### src/rtl/arb_pkg.sv
// arb_pkg: shared widths, FSM state type and one-hot to index helper for the round-robin arbiter
package arb_pkg;
    localparam int N_REQ = 8;
    localparam int ID_W  = 3;
    localparam int CNT_W = 8;

    typedef enum logic {IDLE, OWNED} state_t;

    function automatic logic [ID_W-1:0] oh2id(input logic [N_REQ-1:0] oh);
        oh2id = '0;
        for (int i = 0; i < N_REQ; i++)
            if (oh[i]) oh2id = oh2id | ID_W'(i);
    endfunction
endpackage

### src/rtl/rr_pick.sv
// rr_pick: combinational round-robin picker
//   req  : request vector
//   ptr  : highest-priority index; scan runs upward from here, wrapping 7->0
//   pick : one-hot winner (zero when no request)
//   any  : at least one request present
module rr_pick
    import arb_pkg::*;
(
    input  logic [N_REQ-1:0] req,
    input  logic [ID_W-1:0]  ptr,
    output logic [N_REQ-1:0] pick,
    output logic             any
);
    always_comb begin
        pick = '0;
        for (int i = 0; i < N_REQ; i++) begin
            logic [ID_W-1:0] idx;
            idx = ptr + ID_W'(i);
            if (req[idx] && pick == '0) pick[idx] = 1'b1;
        end
    end

    assign any = |req;
endmodule

### src/rtl/rr_arbiter.sv
// rr_arbiter: 8-way round-robin arbiter with ownership hold and optional hold-time limit
//   clk, rst     : clock, asynchronous active-high reset
//   req          : request vector, held high by a requester until done
//   grant        : registered one-hot grant, zero when idle
//   grant_valid  : registered, high iff grant non-zero
//   grant_id     : registered binary index of the granted bit, zero when idle
module rr_arbiter
    import arb_pkg::*;
#(
    parameter int MAX_HOLD = 16
) (
    input  logic             clk,
    input  logic             rst,
    input  logic [N_REQ-1:0] req,
    output logic [N_REQ-1:0] grant,
    output logic             grant_valid,
    output logic [ID_W-1:0]  grant_id
);
    localparam logic [CNT_W-1:0] LIM = CNT_W'(MAX_HOLD - 1);

    state_t             state, state_n;
    logic [N_REQ-1:0]   grant_n, pick;
    logic [ID_W-1:0]    ptr, ptr_n, pick_ptr;
    logic [CNT_W-1:0]   hold_cnt, hold_n;
    logic               any, timeout, rel;

    assign timeout  = (MAX_HOLD != 0) && (hold_cnt == LIM);
    assign rel      = (state == OWNED) && (!req[grant_id] || timeout);
    // On release the scan starts just past the owner, so an evicted owner
    // that still requests ranks last and is re-granted only if alone.
    assign pick_ptr = (state == OWNED) ? grant_id + ID_W'(1) : ptr;

    rr_pick u_pick (
        .req  (req),
        .ptr  (pick_ptr),
        .pick (pick),
        .any  (any)
    );

    always_comb begin
        state_n = state;
        grant_n = grant;
        ptr_n   = ptr;
        hold_n  = (hold_cnt == '1) ? hold_cnt : hold_cnt + CNT_W'(1);
        if (state == IDLE || rel) begin
            if (rel) ptr_n = pick_ptr;
            state_n = any ? OWNED : IDLE;
            grant_n = pick;
            hold_n  = '0;
        end
    end

    always_ff @(posedge clk or posedge rst) begin
        if (rst) begin
            state       <= IDLE;
            grant       <= '0;
            grant_valid <= 1'b0;
            grant_id    <= '0;
            ptr         <= '0;
            hold_cnt    <= '0;
        end else begin
            state       <= state_n;
            grant       <= grant_n;
            grant_valid <= |grant_n;
            grant_id    <= oh2id(grant_n);
            ptr         <= ptr_n;
            hold_cnt    <= hold_n;
        end
    end
endmodule

### config.mk
export PLATFORM = asap7
export DESIGN_NAME = rr_arbiter
export DESIGN_NICKNAME = d
export VERILOG_FILES = /design/src/rtl/arb_pkg.sv /design/src/rtl/rr_pick.sv /design/src/rtl/rr_arbiter.sv
export SDC_FILE = /design/constraint.sdc
export NUM_CORES = 1
export LEC_CHECK = 0
export ABC_CLOCK_PERIOD_IN_PS = 1220
export BUFFER_PORTS_ARGS = -buffer_cell BUFx3_ASAP7_75t_R
export CORE_ASPECT_RATIO = 1.25
export CORE_MARGIN = 1
export CORE_UTILIZATION = 51
export CORNER = WC
export CTS_BUF_LIST = BUFx4_ASAP7_75t_R BUFx8_ASAP7_75t_R
export DETAILED_ROUTE_END_ITERATION = 7
export PLACE_DENSITY = 0.83
export SYNTH_ARGS = -nofsm -noshare
export SYNTH_HDL_FRONTEND = slang
export SYNTH_SLANG_ARGS = --single-unit
### constraint.sdc
# times in ps, capacitances in fF
create_clock -name clk -period 1220 [get_ports clk]
set_input_delay 183 -clock clk [delete_from_list [all_inputs] [get_ports clk]]
set_output_delay 183 -clock clk [all_outputs]
set_load 2 [all_outputs]
Word level (Yosys, flattened, before mapping)
Index checks and enable logic that the tools add are counted.
{"block": "word_totals", "reg_bits": 24, "inputBits": 10, "output_inout_bits": 12, "wordCells": 126}
{"block": "op_classes", "add_sub_neg": 9, "order_cmp": 17, "eq_ne": 3, "n_mux": 54, "bitwise": 8, "reduce_logical": 29}
{"cell": "2-to-1 mux 8 bit", "count": 11}
{"cell": "logical NOT 8 bit", "count": 7}
{"cell": "OR 8 bit", "count": 7}
{"cell": "< comparator 3 x 4 -> 1 bit (second input constant)", "count": 9}
{"cell": "binary-select mux 1 bit (select 3 bit)", "count": 9}
{"cell": "demux 1 bit (select 3 bit)", "count": 8}
{"cell": ">= comparator 3 x 1 -> 1 bit (second input constant)", "count": 8}
{"cell": "2-to-1 mux 1 bit", "count": 19}
{"cell": "logical AND 1 bit", "count": 16}
{"cell": "OR reduction 8 bit", "count": 2}
{"cell": "2-to-1 mux 3 bit", "count": 5}
{"cell": "adder 3 bit (second input constant)", "count": 4}
{"cell": "adder 8 x 1 -> 8 bit (second input constant)", "count": 1}
{"cell": "== test 8 x 4 -> 1 bit (second input constant)", "count": 1}
{"cell": "== test 8 bit (second input constant)", "count": 1}
{"cell": "adder 3 x 1 -> 3 bit (second input constant)", "count": 2}
{"cell": "adder 3 x 2 -> 3 bit (second input constant)", "count": 2}
{"cell": "2-to-1 mux 2 bit", "count": 2}
{"cell": "logical OR 1 bit", "count": 2}
{"cell": "!= test 2 x 1 -> 1 bit (second input constant)", "count": 1}
{"cell": "AND reduction 2 bit", "count": 1}
{"cell": "logical NOT 1 bit", "count": 1}
{"cell": "inverter 1 bit", "count": 1}

Logic depth before layout (Yosys ltp)
Gate-level depths: netlist (run 1).
{"block": "depth", "depth_word": 36, "depth_mapped": 25, "mapped_depth_nobuf": 19}

Modules after synthesis
Synthesis (run 1) repeated with hierarchy kept, for this count alone.
{"block": "unflattened", "cells_unflattened": 397, "hier_area_um2": 47.516}
{"module": "rr_pick", "instances": 1, "cells_per_inst": 247, "area_per_inst_um2": 26.186, "seq_area_each_um2": 0.000}
{"module": "rr_arbiter", "instances": 1, "cells_per_inst": 150, "area_per_inst_um2": 21.331, "seq_area_each_um2": 9.098}

Least setup slack after synthesis (run 1)
Ideal clock, no wire load.
{"block": "synth_path", "path_type": "register -> register", "from": "register state", "to": "register grant_valid", "setup_time_ps": 14.2, "arrival_ps": 1210.9, "t_required_ps": 1205.8, "path_slack_ps": -5.1, "stages_incl_launch_ff": 23, "path_buffers": 4, "synth_period_minus_slack_ps": 1225.1, "cell_sequence": "DFFASRHQNx1 -> BUFx6f -> NAND2x1 -> BUFx4f -> AOI221x1 -> AO32x1 -> OR2x2 -> AO21x1 -> OR4x1 -> OR4x1 -> AND3x1 -> BUFx6f -> AOI211x1 -> AND2x4 -> AOI211x1 -> AOI21x1 -> AND5x2 -> AO21x1 -> BUFx3 -> OR5x1 -> AOI22x1 -> OR4x2 -> OR4x2"}
{"block": "synth_between", "elab_chain_len": 29, "elab_cells_between_ends": 98, "classes_between": "add/sub (7); order compare (16); mux (42); bitwise (8); reduce/logical (25)"}
{"element": "start: declaration", "line": "rr_arbiter.sv:21", "text": "state_t state, state_n;"}
{"element": "start signal: assignment", "line": "rr_arbiter.sv:62", "text": "state <= state_n;"}
{"element": "parallel branches: the longest is 27 deep, another holds < comparator 3 x 4 -> 1 bit"}
{"element": "2-to-1 mux 8 bit *", "line": "rr_arbiter.sv:45", "text": "if (state == IDLE || rel) begin"}
{"element": "named net grant_n[5]", "line": "rr_arbiter.sv:22", "text": "logic [N_REQ-1:0] grant_n, pick;"}
{"element": "OR reduction 8 bit *", "line": "rr_arbiter.sv:64", "text": "grant_valid <= |grant_n;"}
{"element": "end signal: assignment", "line": "rr_arbiter.sv:64"}
{"element": "end: declaration", "line": "rr_arbiter.sv:16", "text": "output logic grant_valid,"}
Mark *: on every way through the listed nets, which the timed path passes. The select of a mux whose other input is x is not followed.
A chain may end at the register's enable or synchronous reset.

Worst setup path after layout (run 1)
{"block": "layout_path", "from": "register grant_id[0]", "to": "register grant_valid"}
{"block": "layout_between", "elab_chain_len": 30, "elab_cells_between_ends": 102, "classes_between": "add/sub (8); order compare (16); mux (44); bitwise (7); reduce/logical (27)"}
{"element": "start: declaration", "line": "rr_arbiter.sv:17", "text": "output logic [ID_W-1:0] grant_id"}
{"element": "start signal: assignment", "line": "rr_arbiter.sv:65", "text": "grant_id <= oh2id(grant_n);"}
{"element": "parallel branches: the longest is 28 deep, another holds < comparator 3 x 4 -> 1 bit"}
{"element": "2-to-1 mux 8 bit *", "line": "rr_arbiter.sv:45"}
{"element": "named net grant_n[3]", "line": "rr_arbiter.sv:22"}
{"element": "OR reduction 8 bit *", "line": "rr_arbiter.sv:64"}
Marks and branches as above.

==> run summary, run 1 <==
CTS Hold Bufs: 0
Clock slew at reported path FFs: 39 ps
Nets: 533
Slew HR: 0.226
Post-route ant nets: 0
GRT Resource Usage Total: 0.104
Clk root buf: BUFx4
Worst Hold Class: reg2reg
Critical path class: reg2reg
CTS tree: built
# rows: 41
WP data required: 1296 ps
Slew Viols, Final: 0
Fin crit period: 1237 ps
Clock Sinks: 24
Mapped Avg Cell Area: 0.123 sq um
ANT cells: 0
Final hold vios: 0
Final setup vio count: 1
Final setup margin: -17.2 ps
Starting Density: 0.521
RSZ-0062 raised after global routing: yes
Critical path endpoint category: register
Grt ovf: 0
Vias/cell: 7.84
Distinct cells, synth: 42
Synth Instances: 417
GP Congestion: 0.621
Max-cap check violation count: 0
Least-Margin Pin Slew: 248 ps
Die X: 11.0 um
Worst skew pair latency: 77 ps
DRC errors left: 0
Critical Path AT: 1313 ps
Share of layout cells above drive strength 1: 0.427
Die height: 13.2 um
H-Tree Depth: 1
M3 Wirelength: 724 um
Max Fclk: 0.808 GHz
Status: complete, but fails checks
Ys async rst share: 1.00
Fillers: 522
Warnings, synthesis: 1
WL/cell: 2.13 um
WL final: 1.29 mm
First-pass GRT wire length: 2.04 mm
Die Area: 145 sq um
Largest net degree at the start of global routing: 25
Seq/Total Area, Yosys: 0.177
Ports: 22
Seq cells post-synth: 24
Hold Slack: 87.4 ps
Wire length on M2: 415 um
Max FO, Critical Path: 7
Detailed placement HPWL: 1.01 mm
TritonCTS buffer count: 3
Core Region: 98.6 sq um
Clock buffer depth: 2
Synthesized area: 51.4 sq um
Final worst-path cycle share: 1.01
PortBufs: 21
WL M4: 129 um
Area delta synth->final: 19.3%
Setup_tns: -17.2 ps
Failing checks: setup timing
Ys flop type: DFFASRHQNx1
Worst setup SP type: register
Detailed Route Iter0 Violations: 158
Drt pass-1 iters: 4
Clk_skew: 5.31 ps
DR vias: 4738
Vias in the first global route: 4308
Yosys cell counts (all sizes together) (10+ instances only):
| master | n | area [sq um] |
|---|---|---|
| AND2 | 24 | 2.16 |
| AND3 | 33 | 2.89 |
| AND4 | 11 | 1.14 |
| AO21 | 30 | 2.62 |
| AO221 | 10 | 1.46 |
| AO31 | 10 | 2.33 |
| AOI21 | 15 | 1.75 |
| AOI22 | 10 | 1.46 |
| BUF | 28 | 2.52 |
| DFFASRHQN | 24 | 9.10 |
| INV | 28 | 1.24 |
| NAND2 | 31 | 2.71 |
| NOR2 | 11 | 0.962 |
| OA21 | 18 | 1.84 |
| OA211 | 22 | 2.57 |
| OR3 | 22 | 1.94 |
| OR4 | 22 | 2.27 |
cells by family after synthesis:
family,share of synthesized area
buf+inv,0.0732
simple gates,0.343
flops,0.177
compound gates,0.391
xor+xnor,0.0156
other cells,0.000851
path summary, 6_finish.rpt:
kind / from / end / slack, ps / cells after the start
setup / recovery: grant_id[0]$_DFF_PP0_ / grant_valid$_DFF_PP0_ / -17 / 23
hold / removal: grant[1]$_DFF_PP0_ / grant[1]$_DFF_PP0_ / 87 / 1
setup reg to reg: grant_id[0]$_DFF_PP0_ / grant_valid$_DFF_PP0_ / -17 / 23
hold reg to reg: grant[1]$_DFF_PP0_ / grant[1]$_DFF_PP0_ / 87 / 1
max in group asynchronous: rst / grant_id[0]$_DFF_PP0_ / 1020 / 3
min in group asynchronous: rst / state$_DFFE_PP0P_ / 157 / 3
final cells by class:
class | count | area, sq um | share of cell area
clock buffer | 3 | 0.306 | 0.00499
clock inverter | 1 | 0.0729 | 0.00119
inverter | 28 | 1.24 | 0.0202
multi-input combinational | 336 | 38.8 | 0.632
sequential | 24 | 9.10 | 0.148
tap | 82 | 2.39 | 0.0390
tie | 24 | 1.05 | 0.0171
timing repair buffer | 106 | 8.40 | 0.137
stage by stage:
| stage | cell area [sq um] | instances | utilization | worst slack (ps) |
|---|---|---|---|---|
| after global routing | 61.3 | 604 | 0.622 | -32.4 |
| final | 61.3 | 604 | 0.622 | -17.2 |
| after CTS | 60.7 | 597 | 0.615 | 0.454 |
| after detailed placement | 59.8 | 588 | 0.606 | -15.5 |
| after floorplan | 52.5 | 440 | - | 12.9 |
| after global placement | 59.8 | 588 | 0.606 | -1.05 |
layer usage:
| metal | vias up | GRT usage | part of all wire |
|---|---|---|---|
| M3 | 370 | 0.247 | 0.56 |
| M5 | 0 | 0.0112 | 0.016 |
| M1 | 1788 | - | - |
| M4 | 31 | 0.0104 | 0.10 |
| M2 | 2549 | 0.229 | 0.32 |
| M7 | - | 0 | 0 |
| M6 | 0 | 0 | 0 |
sequential cells by signal, indices dropped and copies added (netlist names):
| signal | count |
|---|---|
| grant | 8 |
| hold_cnt | 8 |
| grant_id | 3 |
| ptr | 3 |
| grant_valid | 1 |
| state | 1 |
layout by cell type (no fill, tap or decap), types with 2 or more instances in the layout:
cell / count
OAI21x1: 6
AND3x1: 32
AOI221x1: 2
BUFx2: 64
NOR3x1: 6
AND5x2: 2
AND5x1: 3
BUFx4: 3
NAND2x1: 29
AO221x1: 10
OR4x1: 20
XOR2x2: 2
OA211x2: 22
BUFx3: 41
NAND2x2: 2
AO211x2: 8
OR2x2: 9
XNOR2x2: 3
AOI211x1: 7
AOI21x1: 15
DFFASRHQNx1: 24
OA21x2: 18
INVx1: 27
OR4x2: 2
AO31x2: 10
OA31x2: 4
AO21x1: 29
AND2x4: 2
AOI22x1: 10
AND2x2: 22
AO22x1: 2
AND4x1: 10
OR5x1: 6
OR3x1: 21
TIEHIx1: 24
AO32x1: 5
NOR2x1: 10
worst max-delay path, cell delays in order, from the launching register on:
cell,delay (ps)
DFFASRHQNx1,118
BUFx3,46
OA21x2,38
OR3x2,69
AND2x4,45
BUFx2,32
AND5x1,37
OR2x2,42
AO21x1,43
OR5x1,72
AO31x2,37
OR5x1,89
AOI21x1,51
AND2x4,44
BUFx3,31
AO21x1,34
OA21x2,36
AND5x2,71
BUFx3,36
AO31x2,46
OR5x1,44
AOI22x1,22
OR4x2,79
OR4x2,69
repair_timing:
action / in CTS / in global routing
pin swaps: 5 / 20
setup endpoints to repair: 3 / 6
resized for setup: 5 / 7
setup buffers: 5 / 7
Power of run 1 is not shown: default switching activity piles up to over one toggle a cycle in this logic, so the estimate is an artifact.
==> run 2, diff against run 1 <==
RECOVER_POWER = 50   (was default)
==> run 2 against run 1 <==
Effect of this change: the flow still finishes with violations (setup timing); utilization fell by 0.074 points; final area fell by 0.12%; critical endpoint unchanged; count of clock-buffer cells in the layout did not move; hold slack did not move; routed wire length barely moved; critical path depth did not move; sequential share of layout area barely moved; clock skew barely moved.
==> run summary, run 2 (synthesized netlist as in run 1, its figures left out) <==
Status: complete, but fails checks (unchanged)
Failing checks: setup timing (unchanged)
Least-Margin Pin Slew: 248 ps (unchanged)
RSZ-0062 raised after global routing: yes (unchanged)
Share of layout cells above drive strength 1: 0.427 (unchanged)
Slew Viols, Final: 0 (unchanged)
Die X: 11.0 um (unchanged)
H-Tree Depth: 1 (unchanged)
Post-route ant nets: 0 (unchanged)
GP Congestion: 0.621 (unchanged)
Most frequent cells in the layout: 69 x BUFx2, 36 x BUFx3, 32 x AND3x1 (was 64 x BUFx2, 41 x BUFx3, 32 x AND3x1)
Crit path cell chain: BUFx3, OA21x2, OR3x2, AND2x4, BUFx2, AND5x1, OR2x2, AO21x1, OR5x1, AO31x2, OR5x1, AOI21x1, AND2x4, BUFx3, AO21x1, OA21x2, AND5x2, BUFx3, AO31x2, OR5x1, AOI22x1, OR4x2, OR4x2 (unchanged)
Clock buffer depth: 2 (unchanged)
Vias/cell: 7.84 (unchanged)
Max Fclk: 0.808 GHz (about the same)
Worst Hold Class: reg2reg (unchanged)
Final worst-path cycle share: 1.01 (about the same)
M3 Wirelength: 724 um (unchanged)
Most common cell after layout, fill and taps aside: BUFx2 (unchanged)
Critical path class: reg2reg (unchanged)
Die Area: 145 sq um (unchanged)
Core Region: 98.6 sq um (unchanged)
Worst setup SP type: register (unchanged)
Detailed Route Iter0 Violations: 158 (unchanged)
Clock slew at reported path FFs: 39 ps (about the same)
CTS Hold Bufs: 0 (unchanged)
Detailed placement HPWL: 1.01 mm (unchanged)
DRC errors left: 0 (unchanged)
WL/cell: 2.14 um (was 2.13 um)
Slowest-stage cell, CP: DFFASRHQNx1 (unchanged)
Critical path endpoint category: register (unchanged)
Slew HR: 0.226 (unchanged)
Top flop regs: grant x8, hold_cnt x8 (unchanged)
DR vias: 4738 (unchanged)
Clk root buf: BUFx4 (unchanged)
First-pass GRT wire length: 2.04 mm (unchanged)
Drt pass-1 iters: 4 (unchanged)
Starting Density: 0.521 (unchanged)
Final hold vios: 0 (unchanged)
WL final: 1.29 mm (about the same)
Fin crit period: 1237 ps (about the same)
ANT cells: 0 (unchanged)
PortBufs: 21 (unchanged)
Area delta synth->final: 19.1% (was 19.3%)
Die height: 13.2 um (unchanged)
# rows: 41 (unchanged)
Final setup margin: -17.2 ps (about the same)
Max-cap check violation count: 0 (unchanged)
CTS tree: built (unchanged)
Grt ovf: 0 (unchanged)
Max FO, Critical Path: 7 (unchanged)
Worst skew pair latency: 77 ps (about the same)
WL M4: 128 um (was 129 um)
M3 Use GR: 0.247 (unchanged)
Final setup vio count: 1 (unchanged)
Critical Path AT: 1313 ps (about the same)
Nets: 533 (unchanged)
Setup_tns: -17.2 ps (about the same)
Vias in the first global route: 4308 (unchanged)
Global route hottest layer: M3 (unchanged)
M2 Usage GRT: 0.229 (unchanged)
Ports: 22 (unchanged)
Clk_skew: 5.31 ps (about the same)
M4 usage: 0.0104 (unchanged)
Wire length on M2: 415 um (unchanged)
Worst path max stage delay: 118 ps (about the same)
Clock Sinks: 24 (unchanged)
GRT Resource Usage Total: 0.104 (unchanged)
Largest net degree at the start of global routing: 25 (unchanged)
WP data required: 1296 ps (about the same)
TritonCTS buffer count: 3 (unchanged)
-- run 2: through the flow --
step / hold WS (ps) / setup WS [ps] / util / area (sq um) / cells
after floorplan: 82.8 / 12.9 / - / 52.5 / 440
after global placement: 88.0 / -1.05 / 0.606 / 59.8 / 588
after detailed placement: 89.2 / -15.5 / 0.606 / 59.8 / 588
after CTS: 88.4 / 0.454 / 0.615 / 60.7 / 597
after global routing: 91.8 / -32.4 / 0.621 / 61.3 / 604
final: 87.4 / -17.2 / 0.621 / 61.3 / 604
-- run 2: worst paths after layout --
kind	start	endpoint	slack (ps)	depth (start not counted)
setup reg to reg	grant_id[0]$_DFF_PP0_	grant_valid$_DFF_PP0_	-17	23
setup / recovery	grant_id[0]$_DFF_PP0_	grant_valid$_DFF_PP0_	-17	23
hold reg to reg	grant[1]$_DFF_PP0_	grant[1]$_DFF_PP0_	87	1
max in group asynchronous	rst	grant_id[0]$_DFF_PP0_	1018	3
min in group asynchronous	rst	state$_DFFE_PP0P_	160	3
hold / removal	grant[1]$_DFF_PP0_	grant[1]$_DFF_PP0_	87	1
-- run 2: worst max-delay path: cells and delay by family, from the launching register on --
kind | cells | cell delay [ps]
buffers and inverters | 4 | 145
and+or+nand+nor | 11 | 661
AOI/OAI and AO/OA | 8 | 307
DFF | 1 | 118
-- run 2: cell type report --
class	instances	area, sq um
clock buffers	3	0.306
clock inverters	1	0.0729
fillers	524	37.4
inverters	28	1.24
multi-input cells	336	38.8
flip-flops and latches	24	9.10
well taps	82	2.39
tie cells	24	1.05
repair buffers	106	8.33
-- run 2: repair_timing --
| action | in CTS | in global routing |
|---|---|---|
| pin swaps | 5 | 20 |
| endpoints found under the setup margin | 3 | 6 |
| setup buffers | 5 | 7 |
| resized for setup | 5 | 7 |
-- run 2: per-layer routing --
metal	vias to the layer above	part of all wire
M4	33	0.099
M7	-	0
M6	0	0
M2	2546	0.32
M5	0	0.016
M1	1788	-
M3	371	0.56
Power of run 2 is left out for the same reason.
==> run 3, diff against run 2 <==
--- a/config.mk
+++ b/config.mk
@@ -18,3 +18,5 @@
 export SYNTH_ARGS = -nofsm -noshare
 export SYNTH_HDL_FRONTEND = slang
+export SYNTH_HIERARCHICAL = 1
+export SYNTH_MINIMUM_KEEP_SIZE = 0
 export SYNTH_SLANG_ARGS = --single-unit
==> constraint.sdc (replaced) <==
# times in ps, capacitances in fF
create_clock -name clk -period 1220 [get_ports clk]
set_input_delay 183 -clock clk [delete_from_list [all_inputs] [get_ports clk]]
set_output_delay 183 -clock clk [all_outputs]
set_load 5 [all_outputs]
==> run 3 against run 2 <==
Effect of this change: the run now ends clean; non-clock buffer count fell by 43; count of clock-buffer cells in the layout did not move; final area fell by 12%; synthesized area fell by 7.6%; setup slack improved by 39 ps; flip-flop and latch count did not move; first-iteration DRC count fell by 34%; critical path depth did not move; register-to-register slack improved by 39 ps; fmax rose by 3.2%; die area fell by 6.3%; highest routed layer unchanged.
==> run summary, run 3 <==
Status: finished clean (was complete, but fails checks)
Nets: 467 (was 533)
Slew Viols, Final: 0 (unchanged)
Share of the synthesized area in the top cell type: 0.191 (was 0.177)
Reg-to-reg critical path startpoint: grant_id[0]$_DFF_PP0_ (unchanged)
Critical Path AT: 1264 ps (was 1313 ps)
Max-cap check violation count: 0 (unchanged)
GRT Resource Usage Total: 0.0946 (was 0.104)
Reg2reg path depth: 23 (unchanged)
Max Fclk: 0.835 GHz (was 0.808 GHz)
DR vias: 4178 (was 4738)
Least-Margin Pin Slew: 242 ps (was 248 ps)
M3 Wirelength: 612 um (was 724 um)
Starting Density: 0.526 (was 0.521)
Post-route ant nets: 0 (unchanged)
Worst Setup SP: grant_id[0]$_DFF_PP0_ (unchanged)
Wire length on M2: 354 um (was 415 um)
Util after Layout: 0.599 (was 0.621)
Crit-path leading delay family: simple AND/OR/NAND/NOR gates (unchanged)
Most frequent cells in the layout: 36 x INVx1, 36 x AO21x1, 35 x BUFx2 (was 69 x BUFx2, 36 x BUFx3, 32 x AND3x1)
Clk_skew: 7.03 ps (was 5.31 ps)
Final setup vio count: 0 (was 1)
Levels on crit path: 23 (unchanged)
Critical path class: reg2reg (unchanged)
Cell taking the most area after synthesis: DFFASRHQNx1 (unchanged)
GP Congestion: 0.562 (was 0.621)
WL final: 1.09 mm (was 1.29 mm)
Clock slew at reported path FFs: 42 ps (was 39 ps)
WL M4: 99 um (was 128 um)
Synthesized area: 47.5 sq um (was 51.4 sq um)
Area delta synth->final: 14.0% (was 19.1%)
Commonest cells post-synth: 39 x AO21x1, 36 x INVx1, 32 x OA21x2, 25 x AND2x2, 24 x DFFASRHQNx1 (was 33 x AND3x1, 31 x NAND2x1, 30 x AO21x1, 27 x INVx1, 24 x DFFASRHQNx1)
Largest net degree at the start of global routing: 25 (unchanged)
Max FO, Critical Path: 16 (was 7)
ANT cells: 0 (unchanged)
Die height: 12.8 um (was 13.2 um)
CTS tree: built (unchanged)
Mapped Avg Cell Area: 0.120 sq um (was 0.123 sq um)
Clock Sinks: 24 (unchanged)
Synth Instances: 397 (was 417)
Die Area: 136 sq um (was 145 sq um)
Fillers: 489 (was 524)
Top flop regs: grant x8, hold_cnt x8 (unchanged)
Slew HR: 0.244 (was 0.226)
Seq cells post-synth: 24 (unchanged)
Fin crit period: 1198 ps (was 1237 ps)
Worst Hold Class: reg2reg (unchanged)
Share of layout cells above drive strength 1: 0.425 (was 0.427)
Core Region: 90.4 sq um (was 98.6 sq um)
Final hold vios: 0 (unchanged)
Crit path cell chain: XOR2x2, OA21x2, INVx4, OA211x2, AOI221x1, NAND2x1, BUFx2, AO31x2, OR3x2, OR3x1, OR3x1, AND4x2, AOI211x1, BUFx3, NAND2x1, OA221x2, AND4x2, AO21x2, OR4x1, OR5x1, INVx1, OA21x2, AOI21x1 (was BUFx3, OA21x2, OR3x2, AND2x4, BUFx2, AND5x1, OR2x2, AO21x1, OR5x1, AO31x2, OR5x1, AOI21x1, AND2x4, BUFx3, AO21x1, OA21x2, AND5x2, BUFx3, AO31x2, OR5x1, AOI22x1, OR4x2, OR4x2)
Ports: 22 (unchanged)
Worst setup SP type: register (unchanged)
Slowest-stage cell, CP: DFFASRHQNx1 (unchanged)
Top-count cell post-synth: AO21x1 (was AND3x1)
PortBufs: 21 (unchanged)
Worst path max stage delay: 116 ps (was 118 ps)
Seq/Total Area, Yosys: 0.191 (was 0.177)
H-Tree Depth: 1 (unchanged)
Multi-input logic area: 34.2 sq um (was 38.8 sq um)
Clock buffer depth: 2 (unchanged)
Ys flop type: DFFASRHQNx1 (unchanged)
Vias in the first global route: 3717 (was 4308)
DRC errors left: 0 (unchanged)
Reg2Reg Setup Slack: 22 ps (was -17 ps)
Critical path endpoint category: register (unchanged)
Sequential cell area: 9.10 sq um (unchanged)
WP data required: 1286 ps (was 1296 ps)
Synth top area cells: DFFASRHQNx1 19%, AO21x1 7.2%, OA21x2 6.9% (was DFFASRHQNx1 18%, AND3x1 5.6%, NAND2x1 5.3%)
Setup crit end: grant_valid$_DFF_PP0_ (unchanged)
Worst skew pair latency: 78 ps (was 77 ps)
Worst path bufs/invs: 4 (unchanged)
Detailed placement HPWL: 832 um (was 1.01 mm)
Drt pass-1 iters: 4 (unchanged)
First-pass GRT wire length: 1.73 mm (was 2.04 mm)
Warnings, synthesis: 33 (was 1)
CTS Hold Bufs: 0 (unchanged)
Detailed Route Iter0 Violations: 105 (was 158)
Ys async rst share: 1.00 (unchanged)
Capturing point of the worst reg2reg path: grant_valid$_DFF_PP0_ (unchanged)
Distinct cells, synth: 39 (was 42)
Clk root buf: BUFx4 (unchanged)
TritonCTS buffer count: 3 (unchanged)
WL/cell: 2.04 um (was 2.14 um)
Final worst-path cycle share: 0.982 (was 1.01)
# rows: 39 (was 41)
Die X: 10.6 um (was 11.0 um)
Vias/cell: 7.82 (was 7.84)
Grt ovf: 0 (unchanged)
## run 3: changes by cell type in the layout (fill, tap and decap cells not counted), moves of 9 or more
cell    change
BUFx3      -14
AND3x1     -17
INVx1       +9
AO21x2      +9
OA21x2     +14
BUFx2      -34
OR3x1       -9
## run 3: per-stage QoR
stage          TNS, ps  cell area (sq um)  cells  worst slack, ps  hold slack, ps
2_1_floorplan        0               48.5    420             64.9             103
3_3_place_gp         0               51.9    511             9.40             107
3_5_place_dp     -12.6               51.9    511            -12.6             105
4_1_cts              0               53.5    526             1.01             105
5_1_grt          -5.65               54.2    534            -5.65             110
6_report             0               54.2    534             21.7             106
## run 3: worst min path at each step
| stage | end | from | slack, ps | cells past startpoint |
|---|---|---|---|---|
| finish | ptr[2]$_DFFE_PP0P_ | ptr[2]$_DFFE_PP0P_ | 106 | 2 |
| global route | ptr[2]$_DFFE_PP0P_ | ptr[2]$_DFFE_PP0P_ | 110 | 2 |
| CTS | ptr[2]$_DFFE_PP0P_ | ptr[2]$_DFFE_PP0P_ | 105 | 2 |
| detailed placement | ptr[2]$_DFFE_PP0P_ | ptr[2]$_DFFE_PP0P_ | 105 | 2 |
| global placement | ptr[0]$_DFFE_PP0P_ | ptr[0]$_DFFE_PP0P_ | 107 | 2 |
| floorplan | ptr[0]$_DFFE_PP0P_ | ptr[0]$_DFFE_PP0P_ | 103 | 2 |
## run 3: worst register-to-register path: cells and delay by family (launching register included)
kind | cells | stage delay (ps)
flip-flops | 1 | 116
buffers and inverters | 4 | 132
AO/OA/AOI/OAI | 9 | 423
AND/OR/NAND/NOR | 9 | 452
XOR/XNOR | 1 | 64
## run 3: cell families (layout without fill, tap and decap cells)
logic type                count (synthesis)  in the layout  synth area share
and+or+nand+nor                         138            138             0.276
AOI/OAI and AO/OA                       161            161             0.430
DFF                                      24             24             0.191
xor gates and xnor gates                  2              2           0.00675
buffers and inverters                    71            107            0.0951
other                                     1             24          0.000921
## run 3: cell type report
| class | instances | area share |
|---|---|---|
| clock buffers | 3 | 0.00565 |
| clock inverters | 1 | 0.00135 |
| multi-input cells | 301 | 0.631 |
| flip-flops and latches | 24 | 0.168 |
| inverters | 40 | 0.0339 |
| well taps | 78 | 0.0420 |
| tie cells | 24 | 0.0194 |
| repair buffers | 63 | 0.0988 |
## run 3: per-layer routing
| layer | vias to the layer above | track usage | part of all wire |
|---|---|---|---|
| M7 | - | 0 | 0 |
| M6 | 0 | 0 | 0 |
| M5 | 0 | 0.0191 | 0.020 |
| M4 | 21 | 0.00843 | 0.091 |
| M3 | 299 | 0.220 | 0.56 |
| M2 | 2299 | 0.206 | 0.33 |
| M1 | 1559 | - | - |
## run 3: what timing repair did
action | CTS | global route
pin swaps | 3 | 10
cloned | 0 | 1
resized for setup | 2 | 8
hold endpoints to repair | 0 | 0
setup endpoints to repair | 1 | 2
setup buffers | 11 | 8
Power of run 3 is left out for the same reason.
